--- config.mk ---
export PLATFORM = ihp-sg13g2
export DESIGN_NAME = addr_gen_2d_flat
export DESIGN_NICKNAME = d
export VERILOG_FILES = /design/src/rtl/addr_gen_2d_if.sv /design/src/rtl/addr_gen_2d.sv /design/src/flat_wrapper.sv
export SDC_FILE = /design/constraint.sdc
export NUM_CORES = 1
export LEC_CHECK = 0
export BUFFER_PORTS_ARGS = -buffer_cell sg13g2_buf_2
export CAP_MARGIN = 20
export CORE_MARGIN = 24
export CORE_UTILIZATION = 55
export CTS_CLUSTER_DIAMETER = 200
export DETAILED_ROUTE_END_ITERATION = 12
export PLACE_DENSITY = 0.77
export SLEW_MARGIN = 10
export SYNTH_ARGS = -nofsm -noshare
export SYNTH_HDL_FRONTEND = slang
export SYNTH_SLANG_ARGS = --single-unit
--- constraint.sdc ---
create_clock -name CLK -period 4.5 [get_ports CLK]
set_input_delay 0.225 -clock CLK [delete_from_list [all_inputs] [get_ports CLK]]
set_output_delay 0.225 -clock CLK [all_outputs]
set_load 0.005 [all_outputs]
--- src/rtl/addr_gen_2d_if.sv ---
// addr_gen_2d_if: address stream between the 2D address generator and the
// operand SRAM read port.
//   out_valid  generator -> consumer, tuple valid
//   out_ready  consumer  -> generator, tuple accepted
//   addr/row/col/last  tuple payload (last marks the final tile element)
// Modports: master (generator side), slave (consumer side).
interface addr_gen_2d_if #(
    parameter int AW = 12,
    parameter int DW = 12
);
    logic          out_valid;
    logic          out_ready;
    logic [AW-1:0] addr;
    logic [DW-1:0] row;
    logic [DW-1:0] col;
    logic          last;

    modport master (
        output out_valid, addr, row, col, last,
        input  out_ready
    );

    modport slave (
        input  out_valid, addr, row, col, last,
        output out_ready
    );
endinterface

--- src/rtl/addr_gen_2d.sv ---
// addr_gen_2d: walks a (row_max+1) x (col_max+1) tile of row-pitched memory
// and emits one {addr,row,col} tuple per accepted valid/ready beat.
// Addresses are built incrementally (no multiplier) and wrap modulo 2^AW.
//
// Ports:
//   CLK, RST      clock, asynchronous active-high reset
//   start         launch a traversal (honoured only when idle)
//   base          address of element (0,0)
//   row_max       last row index
//   col_max       last column index
//   pitch         address distance between consecutive rows
//   col_major     traversal order (only with ADDR_GEN_2D_COLMAJOR_EN)
//   busy          traversal in progress
//   done          one-cycle pulse after the final tuple is accepted
//   stream        address stream (addr_gen_2d_if.master)
//
// Build option: define ADDR_GEN_2D_COLMAJOR_EN to add the col_major port and
// column-major stepping; otherwise traversal is always row-major.
module addr_gen_2d #(
    parameter int AW = 12,
    parameter int DW = 12
) (
    input  logic          CLK,
    input  logic          RST,
    input  logic          start,
    input  logic [AW-1:0] base,
    input  logic [DW-1:0] row_max,
    input  logic [DW-1:0] col_max,
    input  logic [AW-1:0] pitch,
`ifdef ADDR_GEN_2D_COLMAJOR_EN
    input  logic          col_major,
`endif
    output logic          busy,
    output logic          done,
    addr_gen_2d_if.master stream
);

    localparam logic [0:0] IDLE = 1'b0;
    localparam logic [0:0] RUN  = 1'b1;

    logic [0:0]    state;
    logic [AW-1:0] base_q;
    logic [AW-1:0] pitch_q;
    logic [DW-1:0] row_max_q;
    logic [DW-1:0] col_max_q;
`ifdef ADDR_GEN_2D_COLMAJOR_EN
    logic          col_major_q;
`endif

    logic [AW-1:0] row_off;   // running row*pitch, accumulated
    logic [AW-1:0] addr_q;
    logic [DW-1:0] row_q;
    logic [DW-1:0] col_q;
    logic          last_q;
    logic          done_q;

    logic [AW-1:0] row_off_n;
    logic [AW-1:0] addr_n;
    logic [DW-1:0] row_n;
    logic [DW-1:0] col_n;
    logic          last_n;
    logic          fire;

    assign fire = (state == RUN) && stream.out_ready;

    // Position after the current tuple is accepted. Only used when fire is
    // high and the current tuple is not the last one, so the increments below
    // never step past row_max/col_max.
    always_comb begin
        row_off_n = row_off;
        addr_n    = addr_q;
        row_n     = row_q;
        col_n     = col_q;
`ifdef ADDR_GEN_2D_COLMAJOR_EN
        if (col_major_q) begin
            if (row_q < row_max_q) begin
                row_n     = row_q + DW'(1);
                row_off_n = row_off + pitch_q;
                addr_n    = addr_q + pitch_q;
            end else begin
                row_n     = '0;
                row_off_n = '0;
                col_n     = col_q + DW'(1);
                addr_n    = base_q + AW'(col_n);
            end
        end else
`endif
        begin
            if (col_q < col_max_q) begin
                col_n  = col_q + DW'(1);
                addr_n = addr_q + AW'(1);
            end else begin
                col_n     = '0;
                row_n     = row_q + DW'(1);
                row_off_n = row_off + pitch_q;
                addr_n    = base_q + row_off_n;
            end
        end
        last_n = (row_n == row_max_q) && (col_n == col_max_q);
    end

    always_ff @(posedge CLK or posedge RST) begin
        if (RST) begin
            state     <= IDLE;
            base_q    <= '0;
            pitch_q   <= '0;
            row_max_q <= '0;
            col_max_q <= '0;
`ifdef ADDR_GEN_2D_COLMAJOR_EN
            col_major_q <= 1'b0;
`endif
            row_off   <= '0;
            addr_q    <= '0;
            row_q     <= '0;
            col_q     <= '0;
            last_q    <= 1'b0;
            done_q    <= 1'b0;
        end else begin
            done_q <= 1'b0;
            case (state)
                IDLE: begin
                    if (start) begin
                        state     <= RUN;
                        base_q    <= base;
                        pitch_q   <= pitch;
                        row_max_q <= row_max;
                        col_max_q <= col_max;
`ifdef ADDR_GEN_2D_COLMAJOR_EN
                        col_major_q <= col_major;
`endif
                        row_off   <= '0;
                        addr_q    <= base;
                        row_q     <= '0;
                        col_q     <= '0;
                        // a 1x1 tile's first tuple is also its last
                        last_q    <= (row_max == '0) && (col_max == '0);
                    end
                end
                RUN: begin
                    if (fire) begin
                        if (last_q) begin
                            state   <= IDLE;
                            done_q  <= 1'b1;
                            row_off <= '0;
                            addr_q  <= '0;
                            row_q   <= '0;
                            col_q   <= '0;
                            last_q  <= 1'b0;
                        end else begin
                            row_off <= row_off_n;
                            addr_q  <= addr_n;
                            row_q   <= row_n;
                            col_q   <= col_n;
                            last_q  <= last_n;
                        end
                    end
                end
                default: state <= IDLE;
            endcase
        end
    end

    assign busy             = (state == RUN);
    assign done             = done_q;
    assign stream.out_valid = (state == RUN);
    assign stream.addr      = addr_q;
    assign stream.row       = row_q;
    assign stream.col       = col_q;
    assign stream.last      = last_q;

endmodule
--- src/flat_wrapper.sv ---
// flat-port wrapper written by rule: the top's interface ports become plain ports
module addr_gen_2d_flat 
#(
    parameter int AW = 12,
    parameter int DW = 12
)
  (CLK, RST, start, base, row_max, col_max, pitch, busy, done, stream_out_valid, stream_addr, stream_row, stream_col, stream_last, stream_out_ready);
  addr_gen_2d_if #(.AW(AW), .DW(DW)) stream_i ();
  input  logic CLK;
  input  logic RST;
  input  logic start;
  input  logic [AW-1:0] base;
  input  logic [DW-1:0] row_max;
  input  logic [DW-1:0] col_max;
  input  logic [AW-1:0] pitch;
  output logic busy;
  output logic done;
  output wire logic [$bits(stream_i.out_valid)-1:0] stream_out_valid;
  output wire logic [$bits(stream_i.addr)-1:0] stream_addr;
  output wire logic [$bits(stream_i.row)-1:0] stream_row;
  output wire logic [$bits(stream_i.col)-1:0] stream_col;
  output wire logic [$bits(stream_i.last)-1:0] stream_last;
  input wire logic [$bits(stream_i.out_ready)-1:0] stream_out_ready;
  assign stream_out_valid = stream_i.out_valid;
  assign stream_addr = stream_i.addr;
  assign stream_row = stream_i.row;
  assign stream_col = stream_i.col;
  assign stream_last = stream_i.last;
  assign stream_i.out_ready = stream_out_ready;
  addr_gen_2d #(.AW(AW), .DW(DW)) u_core (.CLK(CLK), .RST(RST), .start(start), .base(base), .row_max(row_max), .col_max(col_max), .pitch(pitch), .busy(busy), .done(done), .stream(stream_i));
endmodule
* After elaboration in Yosys (flattened, before gate mapping)
Index checks and enable logic that the tools add are counted.
** Word-level totals
- Register bits :: 99
- Bits in latches :: 0
- RAM bits :: 0
- Bits in read-only memories :: 0
- Output and inout bits :: 40
- Logic and storage cells :: 60
- Memories :: 0
** Cells by class
- Add/sub/neg operators :: 5
- $mul :: 0
- Div/mod/pow operators :: 0
- Magnitude comparators :: 1
- Equality and inequality tests :: 5
- Shift-type cells :: 0
- Multiplexer cells :: 29
- Bitwise gates (word level) :: 1
- Reductions and logical operators :: 8
** Operators by type and width (count)
- $mux W12 :: 14
- $pmux W12 S2 :: 4
- $add A12 B1 Y12 const B :: 3
- $add A12 B12 Y12 :: 2
- $eq A12 B12 Y1 :: 2
- $logic_not A12 Y1 :: 2
- $lt A12 B12 Y1 :: 1
- $mux W1 :: 9
- $ne A2 B2 Y1 const B :: 2
- $pmux W1 S2 :: 2
- $reduce_and A2 Y1 :: 2
- $logic_and A1 B1 Y1 :: 3
- $ne A3 B3 Y1 const B :: 1
- $reduce_and A3 Y1 :: 1
- $not A1 Y1 :: 1

* Depth between registers and ports, before layout
Gate-level depths: netlist of run 1.
- Depth after elaboration :: 7
- Depth in mapped cells :: 18
- Mapped depth without buffers :: 13

* Least setup slack after synthesis of run 1
OpenSTA, ideal clock, no wires.
- Path type :: reg2reg
- From :: register u_core.col_q[2], in the netlist u_core.stream.col[2]
- To :: register u_core.last_q, in the netlist u_core.stream.last
- Library setup time :: 128 ps
- Data arrival time :: 2043 ps
- Setup slack :: 2329 ps
- Cell stages (with the launch flop) :: 18
- Cells stage by stage :: dfrbpq_1 > buf_2 > and4_1 > buf_1 > and3_1 > buf_1 > and3_1 > buf_2 > nand2_1 > xnor2_1 > xnor2_1 > a22oi_1 > or3_1 > o21ai_1 > and4_1 > nand4_1 > or4_1 > a22oi_1
** Between the ends
- Word-level cells in the longest chain between the ends :: 7
** Ends and longest elaborated chain
- start, declared :: line addr_gen_2d.sv:53 : logic [DW-1:0] col_q;
- start signal, assigned :: line addr_gen_2d.sv:153 : col_q <= col_n;
- $add A12 B1 Y12 or $lt A12 B12 Y1 (tied branches) :: line addr_gen_2d.sv:90, addr_gen_2d.sv:89
- $mux W12 :: line addr_gen_2d.sv:89 : if (col_q < col_max_q) begin
- $eq A12 B12 Y1 :: line addr_gen_2d.sv:99 : last_n = (row_n == row_max_q) && (col_n == col_max_q);
- $logic_and A1 B1 Y1 (*) :: line addr_gen_2d.sv:99
- $mux W1 (*) :: line addr_gen_2d.sv:141 : if (last_q) begin
- $mux W1 (*) :: line addr_gen_2d.sv:140 : if (fire) begin
- $pmux W1 S2 (*) :: line addr_gen_2d.sv:120 : case (state)
- end signal, assigned :: line addr_gen_2d.sv:136 : last_q <= (row_max == '0) && (col_max == '0);
- end signal, assigned :: line addr_gen_2d.sv:154 : last_q <= last_n;
- end, declared :: line addr_gen_2d.sv:54 : logic last_q;
Mark *: on every way between the ends. The rest lies on a longest branch, timed or not. The select of a mux whose other input is x is not followed.
A chain may end at the register's enable or synchronous reset.

* Worst setup path after layout of run 1
- From :: register u_core.pitch_q[3]
- To :: register u_core.addr_q[11], in the netlist u_core.stream.addr[11]
** Between the ends
- Word-level cells in the longest chain between the ends :: 6
** Ends and longest elaborated chain
- start, declared :: line addr_gen_2d.sv:43 : logic [AW-1:0] pitch_q;
- start signal, assigned :: line addr_gen_2d.sv:125 : pitch_q <= pitch;
- $add A12 B12 Y12 :: line addr_gen_2d.sv:95 : row_off_n = row_off + pitch_q;
- $add A12 B12 Y12 :: line addr_gen_2d.sv:96 : addr_n = base_q + row_off_n;
- $mux W12 :: line addr_gen_2d.sv:89
- $mux W12 :: line addr_gen_2d.sv:141
- $mux W12 :: line addr_gen_2d.sv:140
- $pmux W12 S2 :: line addr_gen_2d.sv:120
- end signal, assigned :: line addr_gen_2d.sv:132 : addr_q <= base;
- end signal, assigned :: line addr_gen_2d.sv:151 : addr_q <= addr_n;
- end, declared :: line addr_gen_2d.sv:51 : logic [AW-1:0] addr_q;
Every way passes these cells. The select of a mux whose other input is x is not followed.

==> results of run 1 <==
==> logic make-up (layout without fill, tap and decap cells) <==
| family | after synthesis | after routing | share of synthesized area [%] |
|---|---|---|---|
| multiplexers | 38 | 38 | 5.52 |
| AO/OA/AOI/OAI | 229 | 229 | 17.5 |
| flip-flops | 99 | 99 | 36.7 |
| buffers and inverters | 130 | 230 | 9.33 |
| AND/OR/NAND/NOR | 344 | 344 | 23.6 |
| XOR/XNOR | 67 | 67 | 7.35 |
==> through the flow <==
step / setup slack [ns] / power (mW)
final: 1.85 / 4.04
after global routing: 1.61 / 4.28
after CTS: 1.89 / 4.05
after detailed placement: 1.92 / 3.22
after global placement: 1.99 / 3.19
after floorplan: 2.33 / 2.93
==> routing by layer <==
metal / up-vias / wire (µm)
Metal5: - / 31
Metal4: 4 / 1010
Metal3: 173 / 11300
Metal2: 2998 / 14800
Metal1: 3418 / -
==> report_power, final <==
part           switching (mW)  total, mW  internal (mW)
Clock                   0.273      0.814          0.541
Sequential              0.205       1.79           1.59
Combinational           0.794       1.44          0.641
==> sequential cells by signal (all words and copies together), names as in the netlist <==
| signal | cells |
|---|---|
| u_core.col_max_q | 12 |
| u_core.done | 1 |
| u_core.busy | 1 |
| u_core.row_off | 12 |
| u_core.base_q | 12 |
| u_core.pitch_q | 12 |
| u_core.stream.addr | 12 |
| u_core.row_max_q | 12 |
| u_core.stream.row | 12 |
| u_core.stream.last | 1 |
| u_core.stream.col | 12 |
==> worst min path at each step <==
stage                                 startpoint                                 to  slack (ns)  cells past startpoint
2_1_floorplan      u_core.base_q[11]$_DFFE_PP0P_      u_core.base_q[11]$_DFFE_PP0P_        0.27                      2
3_3_place_gp   u_core.stream.addr[3]$_DFFE_PP0P_  u_core.stream.addr[3]$_DFFE_PP0P_        0.30                      2
3_5_place_dp   u_core.stream.addr[3]$_DFFE_PP0P_  u_core.stream.addr[3]$_DFFE_PP0P_        0.30                      2
4_1_cts                               col_max[4]    u_core.col_max_q[4]$_DFFE_PP0P_        0.06                      3
5_1_grt                                 pitch[7]      u_core.pitch_q[7]$_DFFE_PP0P_        0.06                      3
6_report                                pitch[7]      u_core.pitch_q[7]$_DFFE_PP0P_        0.08                      3
==> cell usage after synthesis (18+ instances only) <==
library cell	n
dfrbpq_1	99
a22oi_1	29
xor2_1	18
nor2_1	66
nand3_1	29
inv_1	44
o21ai_1	118
a221oi_1	21
buf_1	49
mux2_1	36
and2_1	26
xnor2_1	49
nand2_1	90
a21oi_1	41
nor3_1	20
a21o_1	19
==> critical path, cell delays in order (launching register included) <==
cell,delay [ns]
dfrbpq_1,0.18
buf_1,0.13
a21o_1,0.13
a21o_1,0.11
a22oi_1,0.20
buf_1,0.20
buf_1,0.16
a21oi_1,0.16
o21ai_1,0.14
nand4_1,0.21
a221oi_1,0.16
or3_1,0.18
a21oi_1,0.09
a221oi_1,0.19
nor3_1,0.09
nand3b_1,0.11
a22oi_1,0.08
==> area by class of cell <==
class                      instances  area share (%)
multi-input combinational        678            49.8
clock buffer                      17            5.22
sequential                        99            33.8
inverter                          46            1.77
clock inverter                    13           0.493
timing repair buffer             154            8.94
==> layout by cell type, fill, tap and decap left out <==
cell type / count
o21ai_1: 118
dfrbpq_1: 99
buf_2: 91
nand2_1: 90
nor2_1: 66
buf_1: 63
inv_1: 57
xnor2_1: 49
a21oi_1: 41
mux2_1: 36
a22oi_1: 29
nand3_1: 29
and2_1: 26
a221oi_1: 21
nor3_1: 20
a21o_1: 19
xor2_1: 18
nand2b_1: 16
buf_16: 16
nand4_1: 13
nor4_1: 13
nor2b_1: 11
and3_1: 10
or2_1: 10
and4_1: 9
or3_1: 9
nand3b_1: 7
and4_2: 3
or4_2: 3
or4_1: 3
nand2_2: 2
nor3_2: 2
inv_2: 2
mux4_1: 2
nor2_2: 1
a21oi_2: 1
nor4_2: 1
buf_8: 1
==> impl_metrics.json, run 1 <==
{
  "synth_top_area_share_pct": 36.7,
  "fmax_mhz": 377,
  "p_leak_nw": 653,
  "power.density_nw_per_um2": 282,
  "cap_violations": 0,
  "arrival_ns": 2.83,
  "r2r_cells": 16,
  "hold_viol": 0,
  "antenna_found_initial": 0,
  "place_inst": 977,
  "synth_seq_cells": 99,
  "whs_ns": 0.0829,
  "startpoint": "u_core.pitch_q[3]$_DFFE_PP0P_",
  "dpl.hpwl_mm": 21.5,
  "clkSinkCount": 99,
  "maxSlewHeadroom_pct": 83.3,
  "n_tap_cell": 0,
  "synth.area.top_cells": "dfrbpq_1 (37%), o21ai_1 (8.1%), xnor2_1 (5.4%)",
  "metal4_usage_pct": 0.159,
  "timing.critical_path.required_ns": 4.68,
  "final_cells": 1007,
  "r2r_start": "u_core.pitch_q[3]$_DFFE_PP0P_",
  "synth_area_um2": 13200,
  "clk_pin_slew_ns": 0.03,
  "final_antenna_net_count": 0,
  "ios": 92,
  "globalRoutemetal2Util_pct": 23.3,
  "period_share_pct": 59.0,
  "yosys.area.top_type": "dfrbpq_1",
  "fin_crit_ns": 2.65,
  "cts-root-buf": "buf_8",
  "area_growth_pct": 8.49,
  "drtIter0Drc": 488,
  "timing.rr.end": "u_core.stream.addr[11]$_DFFE_PP0P_",
  "violations": "max-fanout violations",
  "die_x_um": 203,
  "critPathMaxFanout": 7,
  "worstSetupEndpoint": "u_core.stream.addr[11]$_DFFE_PP0P_",
  "routedWlPerCell_um": 26.9,
  "synthesis.instances": 907,
  "numCtsBuffers": 17,
  "core-area_um2": 23400,
  "post-route-cell-area_um2": 14300,
  "ys_types": 39,
  "drive_above_1_share_pct": 12.2,
  "clk_latency_ns": 0.30,
  "yosys_warnings": 1,
  "tightest_slew_ns": 0.419,
  "ff_latch_area_um2": 4850,
  "vias_per_cell": 6.55,
  "setup_violations": 0,
  "postCtsSetupBuffers": 0,
  "cts_tree": "done",
  "ys_seq_area_share_pct": 36.7,
  "report.final.slew_viol_count": 0,
  "ff2ff_setup_slack_ns": 1.85,
  "placed_area_um2": 13500,
  "dr.pass1.iters": 5,
  "grt_use_total_pct": 8.80,
  "setup_tns_ns": 0,
  "vias": 6593,
  "htree_num_levels": 4,
  "wirelength_mm": 27.1,
  "grt_remaining_overflow": 0,
  "busiest_layer": "Metal2",
  "clockBufferDepth": 2,
  "skew_ns": 0.00346,
  "rows": 40,
  "grt_pass1_wl_mm": 42.5,
  "metal3_usage_pct": 12.9,
  "drv_fanout": 1,
  "initial_core_util_pct": 56.4,
  "rsz0062_at_grt": "no",
  "die_h_um": 203,
  "cp-start-kind": "flip-flop",
  "remaining_drc_errors": 0,
  "final.fill_count": 1227,
  "vdd_ir_drop_max_mv": 6.14,
  "end_kind": "flip-flop",
  "crit_type": "flip-flop to flip-flop",
  "postCtsHoldBufs": 0,
  "synthFlopType": "dfrbpq_1",
  "status": "finished with violations",
  "grt_pass1_vias": 6473,
  "final_core_util_pct": 61.2,
  "num_antenna_cells": 0,
  "cts_resized": 0,
  "port-buffer-count": 91,
  "syn_avg_cell_area_um2": 14.6,
  "layout.nets": 1048,
  "place_congestion": 0.524,
  "multi_input_area_um2": 7140,
  "grt_start_max_net_pins": 17,
  "dieArea_um2": 41200,
  "syn-num-nets": 959,
  "hold_class": "primary input to flip-flop"
}
No activity file was read; power rests on OpenSTA's default activity.
==> run 2: changes to the inputs <==
==> constraint.sdc (replaced) <==
create_clock -name CLK -period 2.7 [get_ports CLK]
set_input_delay 0.135 -clock CLK [delete_from_list [all_inputs] [get_ports CLK]]
set_output_delay 0.135 -clock CLK [all_outputs]
set_load 0.005 [all_outputs]
==> impl_metrics.json, run 2 (synthesized netlist as in run 1, its figures left out) <==
{
  "status": "finished with violations",
  "violations": "max-fanout violations",
  "clk_pin_slew_ns": 0.03,
  "setup_violations": 0,
  "p_sw_share_pct": 31.4,
  "clkSinkCount": 99,
  "clk_latency_ns": 0.30,
  "min_path_cells": 3,
  "period_share_pct": 91.7,
  "power.density_nw_per_um2": 462,
  "wirelength_mm": 27.3,
  "clockBufferDepth": 2,
  "vias_per_cell": 6.39,
  "setup_tns_ns": 0,
  "initial_core_util_pct": 56.4,
  "hold_class": "primary input to flip-flop",
  "dieArea_um2": 41200,
  "layout.nets": 1070,
  "routedWlPerCell_um": 26.6,
  "ios": 92,
  "p_leak_nw": 637,
  "cp-start-kind": "flip-flop",
  "grt_use_total_pct": 8.84,
  "skew_ns": 0.00599,
  "n_tap_cell": 0,
  "rows": 40,
  "port-buffer-count": 91,
  "num_antenna_cells": 0,
  "grt_pass1_wl_mm": 42.8,
  "r2r_cells": 16,
  "p_seq_share_pct": 44.1,
  "dpl.hpwl_mm": 21.2,
  "final_core_util_pct": 62.4,
  "final_antenna_net_count": 0,
  "r2r_start": "u_core.pitch_q[3]$_DFFE_PP0P_",
  "timing.critical_path.required_ns": 2.87,
  "arrival_ns": 2.65,
  "cts-root-buf": "buf_8",
  "htree_num_levels": 4,
  "critPathMaxFanout": 7,
  "tightest_slew_ns": 0.537,
  "pwr-share-comb_pct": 35.7,
  "end_kind": "flip-flop",
  "antenna_found_initial": 0,
  "cap_violations": 0,
  "power.switching_mw": 2.12,
  "grt_remaining_overflow": 0,
  "intPower_mw": 4.63,
  "crit_type": "flip-flop to flip-flop",
  "wl_metal3_mm": 11.6,
  "wl_metal4_um": 686,
  "hold_start": "base[5]",
  "holdPathEnd": "u_core.base_q[5]$_DFFE_PP0P_",
  "grt_start_max_net_pins": 17,
  "grt_pass1_vias": 6525,
  "ff2ff_setup_slack_ns": 0.22,
  "timing.rr.end": "u_core.stream.addr[11]$_DFFE_PP0P_",
  "drive_above_1_share_pct": 12.4,
  "drv_fanout": 1,
  "wl_metal2_mm": 15.0,
  "dr.pass1.iters": 4,
  "remaining_drc_errors": 0,
  "fin_crit_ns": 2.48,
  "vias": 6573,
  "report.final.slew_viol_count": 0,
  "vdd_ir_drop_max_mv": 11.7,
  "fmax_mhz": 404,
  "die_h_um": 203,
  "final_cell_mix": "o21ai_1 (118), dfrbpq_1 (99), buf_2 (95), nand2_1 (90), buf_1 (70)",
  "clockPowerShare_pct": 20.2,
  "area_growth_pct": 10.5,
  "place_congestion": 0.521,
  "maxSlewHeadroom_pct": 78.6,
  "drtIter0Drc": 516,
  "hold_viol": 0,
  "die_x_um": 203,
  "numCtsBuffers": 17,
  "layout_commonest_cell": "o21ai_1",
  "core-area_um2": 23400,
  "cts_tree": "done"
}
[run 2: changes by cell type in the layout (fill, tap and decap cells not counted), sizes merged]
| cell | before | now |
|---|---|---|
| buf | 171 | 182 |
| dlygate4sd3 | 0 | 11 |
[run 2: worst max-delay path, stage by stage, from the launching register on]
cell	delay, ns
dfrbpq_1	0.20
buf_1	0.12
a22oi_1	0.11
o21ai_1	0.08
a22oi_1	0.19
buf_1	0.19
buf_2	0.15
and3_1	0.16
nor2_1	0.05
a221oi_1	0.19
a221oi_1	0.13
or4_2	0.27
a21oi_1	0.10
a221oi_1	0.11
o21ai_1	0.12
nand3b_1	0.10
a22oi_1	0.08
[run 2: timing repair]
item | CTS | global route
endpoints found under the setup margin | 0 | 4
endpoints found under the hold margin | 10 | 1
resized for setup | 0 | 3
setup buffers | 0 | 3
hold buffers | 10 | 1
[run 2: per-layer routing]
layer | part of all wire (%) | global-route usage (%) | vias to the layer above
Metal4 | 2.5 | 0.117 | 0
Metal2 | 55 | 22.6 | 2987
Metal1 | - | - | 3456
Metal5 | 0 | 0 | -
Metal3 | 43 | 13.6 | 130
[run 2: metrics by stage]
step	worst slack [ns]	std cells	total power [mW]	cell area, µm²	hold WS [ns]
6_report	0.224	1029	6.76	14600	0.0174
5_1_grt	-0.0189	1029	7.19	14600	0.000624
4_1_cts	0.168	1025	6.76	14600	0.000904
3_5_place_dp	0.202	985	5.36	13600	0.288
3_3_place_gp	0.304	985	5.32	13600	0.288
2_1_floorplan	0.529	907	4.88	13200	0.231
[run 2: cell type report]
cell class                      instances  area [µm²]
Clock buffer                           17         749
Fill cell                            1223        8820
Multi-Input combinational cell        678        7150
Inverter                               46         254
Clock inverter                         13        70.8
Sequential cell                        99        4850
Timing Repair Buffer                  176        1550
[run 2: power by group through the flow]
stage,Clock (mW),Sequential (mW),Combinational (mW)
after detailed placement,0,3.00,2.36
after global routing,1.44,3.04,2.71
after floorplan,0,2.84,2.04
final,1.36,2.98,2.41
after global placement,0,2.99,2.33
after CTS,1.38,2.98,2.39
[run 2: worst max-delay path by stage]
stage | from | to | slack [ns] | cells past startpoint
detailed placement | u_core.pitch_q[1]$_DFFE_PP0P_ | u_core.stream.addr[11]$_DFFE_PP0P_ | 0.20 | 15
finish | u_core.pitch_q[3]$_DFFE_PP0P_ | u_core.stream.addr[11]$_DFFE_PP0P_ | 0.22 | 16
global route | u_core.pitch_q[1]$_DFFE_PP0P_ | u_core.stream.addr[11]$_DFFE_PP0P_ | -0.02 | 16
global placement | u_core.pitch_q[1]$_DFFE_PP0P_ | u_core.stream.addr[11]$_DFFE_PP0P_ | 0.30 | 15
floorplan | u_core.stream.col[2]$_DFFE_PP0P_ | u_core.stream.last$_DFFE_PP0P_ | 0.53 | 17
CTS | u_core.pitch_q[1]$_DFFE_PP0P_ | u_core.stream.addr[11]$_DFFE_PP0P_ | 0.17 | 15
==> run 3: changes to the inputs <==
--- a/config.mk
+++ b/config.mk
@@ -9,6 +9,7 @@
 export CAP_MARGIN = 20
 export CORE_MARGIN = 24
 export CORE_UTILIZATION = 55
+export CTS_BUF_LIST = sg13g2_buf_8
 export CTS_CLUSTER_DIAMETER = 200
 export DETAILED_ROUTE_END_ITERATION = 12
 export PLACE_DENSITY = 0.77
==> impl_metrics.json, run 3 (synthesized netlist as in run 1, its figures left out) <==
{
  "fin_ws_ns": 0.213,
  "top_layer": "Metal4",
  "clockBufferDepth": 2,
  "path_cells": "buf_1 -> a22oi_1 -> o21ai_1 -> a22oi_1 -> buf_2 -> buf_1 -> and3_1 -> nor2_1 -> a221oi_1 -> a221oi_1 -> or3_1 -> buf_1 -> and2_1 -> or3_1 -> a21oi_1 -> o21ai_1 -> a22oi_1",
  "arrival_ns": 2.59,
  "rows": 40,
  "p_leak_nw": 653,
  "cts-root-buf": "buf_8",
  "layout.nets": 1062,
  "total_power_mw": 6.23,
  "power.density_nw_per_um2": 442,
  "die_x_um": 203,
  "violations": "max-fanout violations",
  "dpl.hpwl_mm": 21.2,
  "numCtsBuffers": 17,
  "vias": 6497,
  "cp_top_family": "compound AO/OA/AOI/OAI gates",
  "post-route-cell-area_um2": 14100,
  "grt_pass1_vias": 6513,
  "p_seq_share_pct": 47.8,
  "core-area_um2": 23400,
  "place_congestion": 0.521,
  "grt_remaining_overflow": 0,
  "cp-start-kind": "flip-flop",
  "dr.pass1.iters": 4,
  "post-place-ws_ns": 0.202,
  "crit_slowest_cell": "dfrbpq_1",
  "clk_pin_slew_ns": 0.03,
  "htree_num_levels": 4,
  "clockPowerShare_pct": 13.9,
  "clkSinkCount": 99,
  "grt_start_max_net_pins": 17,
  "critPathMaxFanout": 7,
  "layout_commonest_cell": "o21ai_1",
  "drive_above_1_share_pct": 12.3,
  "wl_metal4_um": 747,
  "wl_metal2_mm": 14.5,
  "final_antenna_net_count": 0,
  "wl_metal3_mm": 11.7,
  "end_kind": "flip-flop",
  "grt_pass1_wl_mm": 42.2,
  "timing.critical_path.required_ns": 2.81,
  "cts_tree": "done",
  "p_sw_share_pct": 32.7,
  "place_inst": 985,
  "initial_core_util_pct": 56.4,
  "grt_use_total_pct": 8.74,
  "period_share_pct": 92.1,
  "ios": 92,
  "routedWlPerCell_um": 26.3,
  "port-buffer-count": 91,
  "fmax_mhz": 402,
  "area_growth_pct": 6.67,
  "wirelength_mm": 26.9,
  "ff2ff_setup_slack_ns": 0.21,
  "hold_class": "primary input to flip-flop",
  "intPower_mw": 4.20,
  "dieArea_um2": 41200,
  "n_tap_cell": 0,
  "skew_ns": 0.00514,
  "final_core_util_pct": 60.2,
  "report.final.slew_viol_count": 0,
  "num_antenna_cells": 0,
  "cap_violations": 0,
  "final_cell_mix": "o21ai_1 (118), dfrbpq_1 (99), buf_2 (94), nand2_1 (90), buf_1 (74)",
  "drv_fanout": 1,
  "die_h_um": 203,
  "clk_latency_ns": 0.24,
  "vias_per_cell": 6.36,
  "max_stage_delay_ns": 0.21,
  "setup_tns_ns": 0,
  "placed_area_um2": 13600,
  "antenna_found_initial": 0,
  "status": "finished with violations",
  "fin_crit_ns": 2.49,
  "maxSlewHeadroom_pct": 79.0,
  "hold_viol": 0,
  "crit_type": "flip-flop to flip-flop",
  "pwr-share-comb_pct": 38.4,
  "remaining_drc_errors": 0,
  "power.switching_mw": 2.04,
  "setup_violations": 0,
  "rsz0062_at_grt": "no",
  "drtIter0Drc": 450,
  "final_cells": 1021,
  "tightest_slew_ns": 0.526,
  "whs_ns": 0.0509,
  "vdd_ir_drop_max_mv": 11.8,
  "cp.buffers_inverters": 4
}
-- run 3: cell count changes in the layout (fill, tap and decap cells not counted), sizes merged --
cell	delta
buf	+3
dlygate4sd3	-11
-- run 3: repair_timing --
item | in CTS | in global routing
endpoints found under the setup margin | 0 | 4
hold buffers | 0 | 0
resized for setup | 0 | 1
hold endpoints to repair | 0 | 0
setup buffers | 0 | 6
-- run 3: worst register-to-register path: stages, from the launching register on --
cell,delay [ns]
dfrbpq_1,0.21
buf_1,0.12
a22oi_1,0.11
o21ai_1,0.08
a22oi_1,0.19
buf_2,0.17
buf_1,0.15
and3_1,0.17
nor2_1,0.05
a221oi_1,0.19
a221oi_1,0.13
or3_1,0.21
buf_1,0.10
and2_1,0.09
or3_1,0.14
a21oi_1,0.08
o21ai_1,0.07
a22oi_1,0.09
-- run 3: power by group through the flow --
stage	Clock (mW)	Combinational (mW)	Sequential, mW
6_report	0.865	2.39	2.98
5_1_grt	0.940	2.70	3.03
4_1_cts	0.881	2.38	2.98
3_5_place_dp	0	2.36	3.00
3_3_place_gp	0	2.33	2.99
2_1_floorplan	0	2.04	2.84
-- run 3: path summary, 6_finish.rpt --
check,from,to,cells after the start
max in group asynchronous,RST,u_core.stream.col[7]$_DFFE_PP0P_,5
max reg2reg,u_core.pitch_q[3]$_DFFE_PP0P_,u_core.stream.addr[9]$_DFFE_PP0P_,17
min in group asynchronous,RST,u_core.base_q[8]$_DFFE_PP0P_,2
min reg2reg,u_core.base_q[11]$_DFFE_PP0P_,u_core.base_q[11]$_DFFE_PP0P_,2
max,u_core.pitch_q[3]$_DFFE_PP0P_,u_core.stream.addr[9]$_DFFE_PP0P_,17
min,pitch[5],u_core.pitch_q[5]$_DFFE_PP0P_,3
-- run 3: routing by layer --
metal	track usage [%]	up-vias
Metal2	22.1	2940
Metal4	0.180	0
Metal1	-	3442
Metal3	13.6	115
Metal5	0	-
-- run 3: area by class of cell --
cell class | count | area, µm²
timing repair buffer | 168 | 1390
sequential | 99 | 4850
inverter | 46 | 254
clock inverter | 13 | 70.8
fill | 1265 | 9340
multi-input combinational | 678 | 7140
clock buffer | 17 | 401
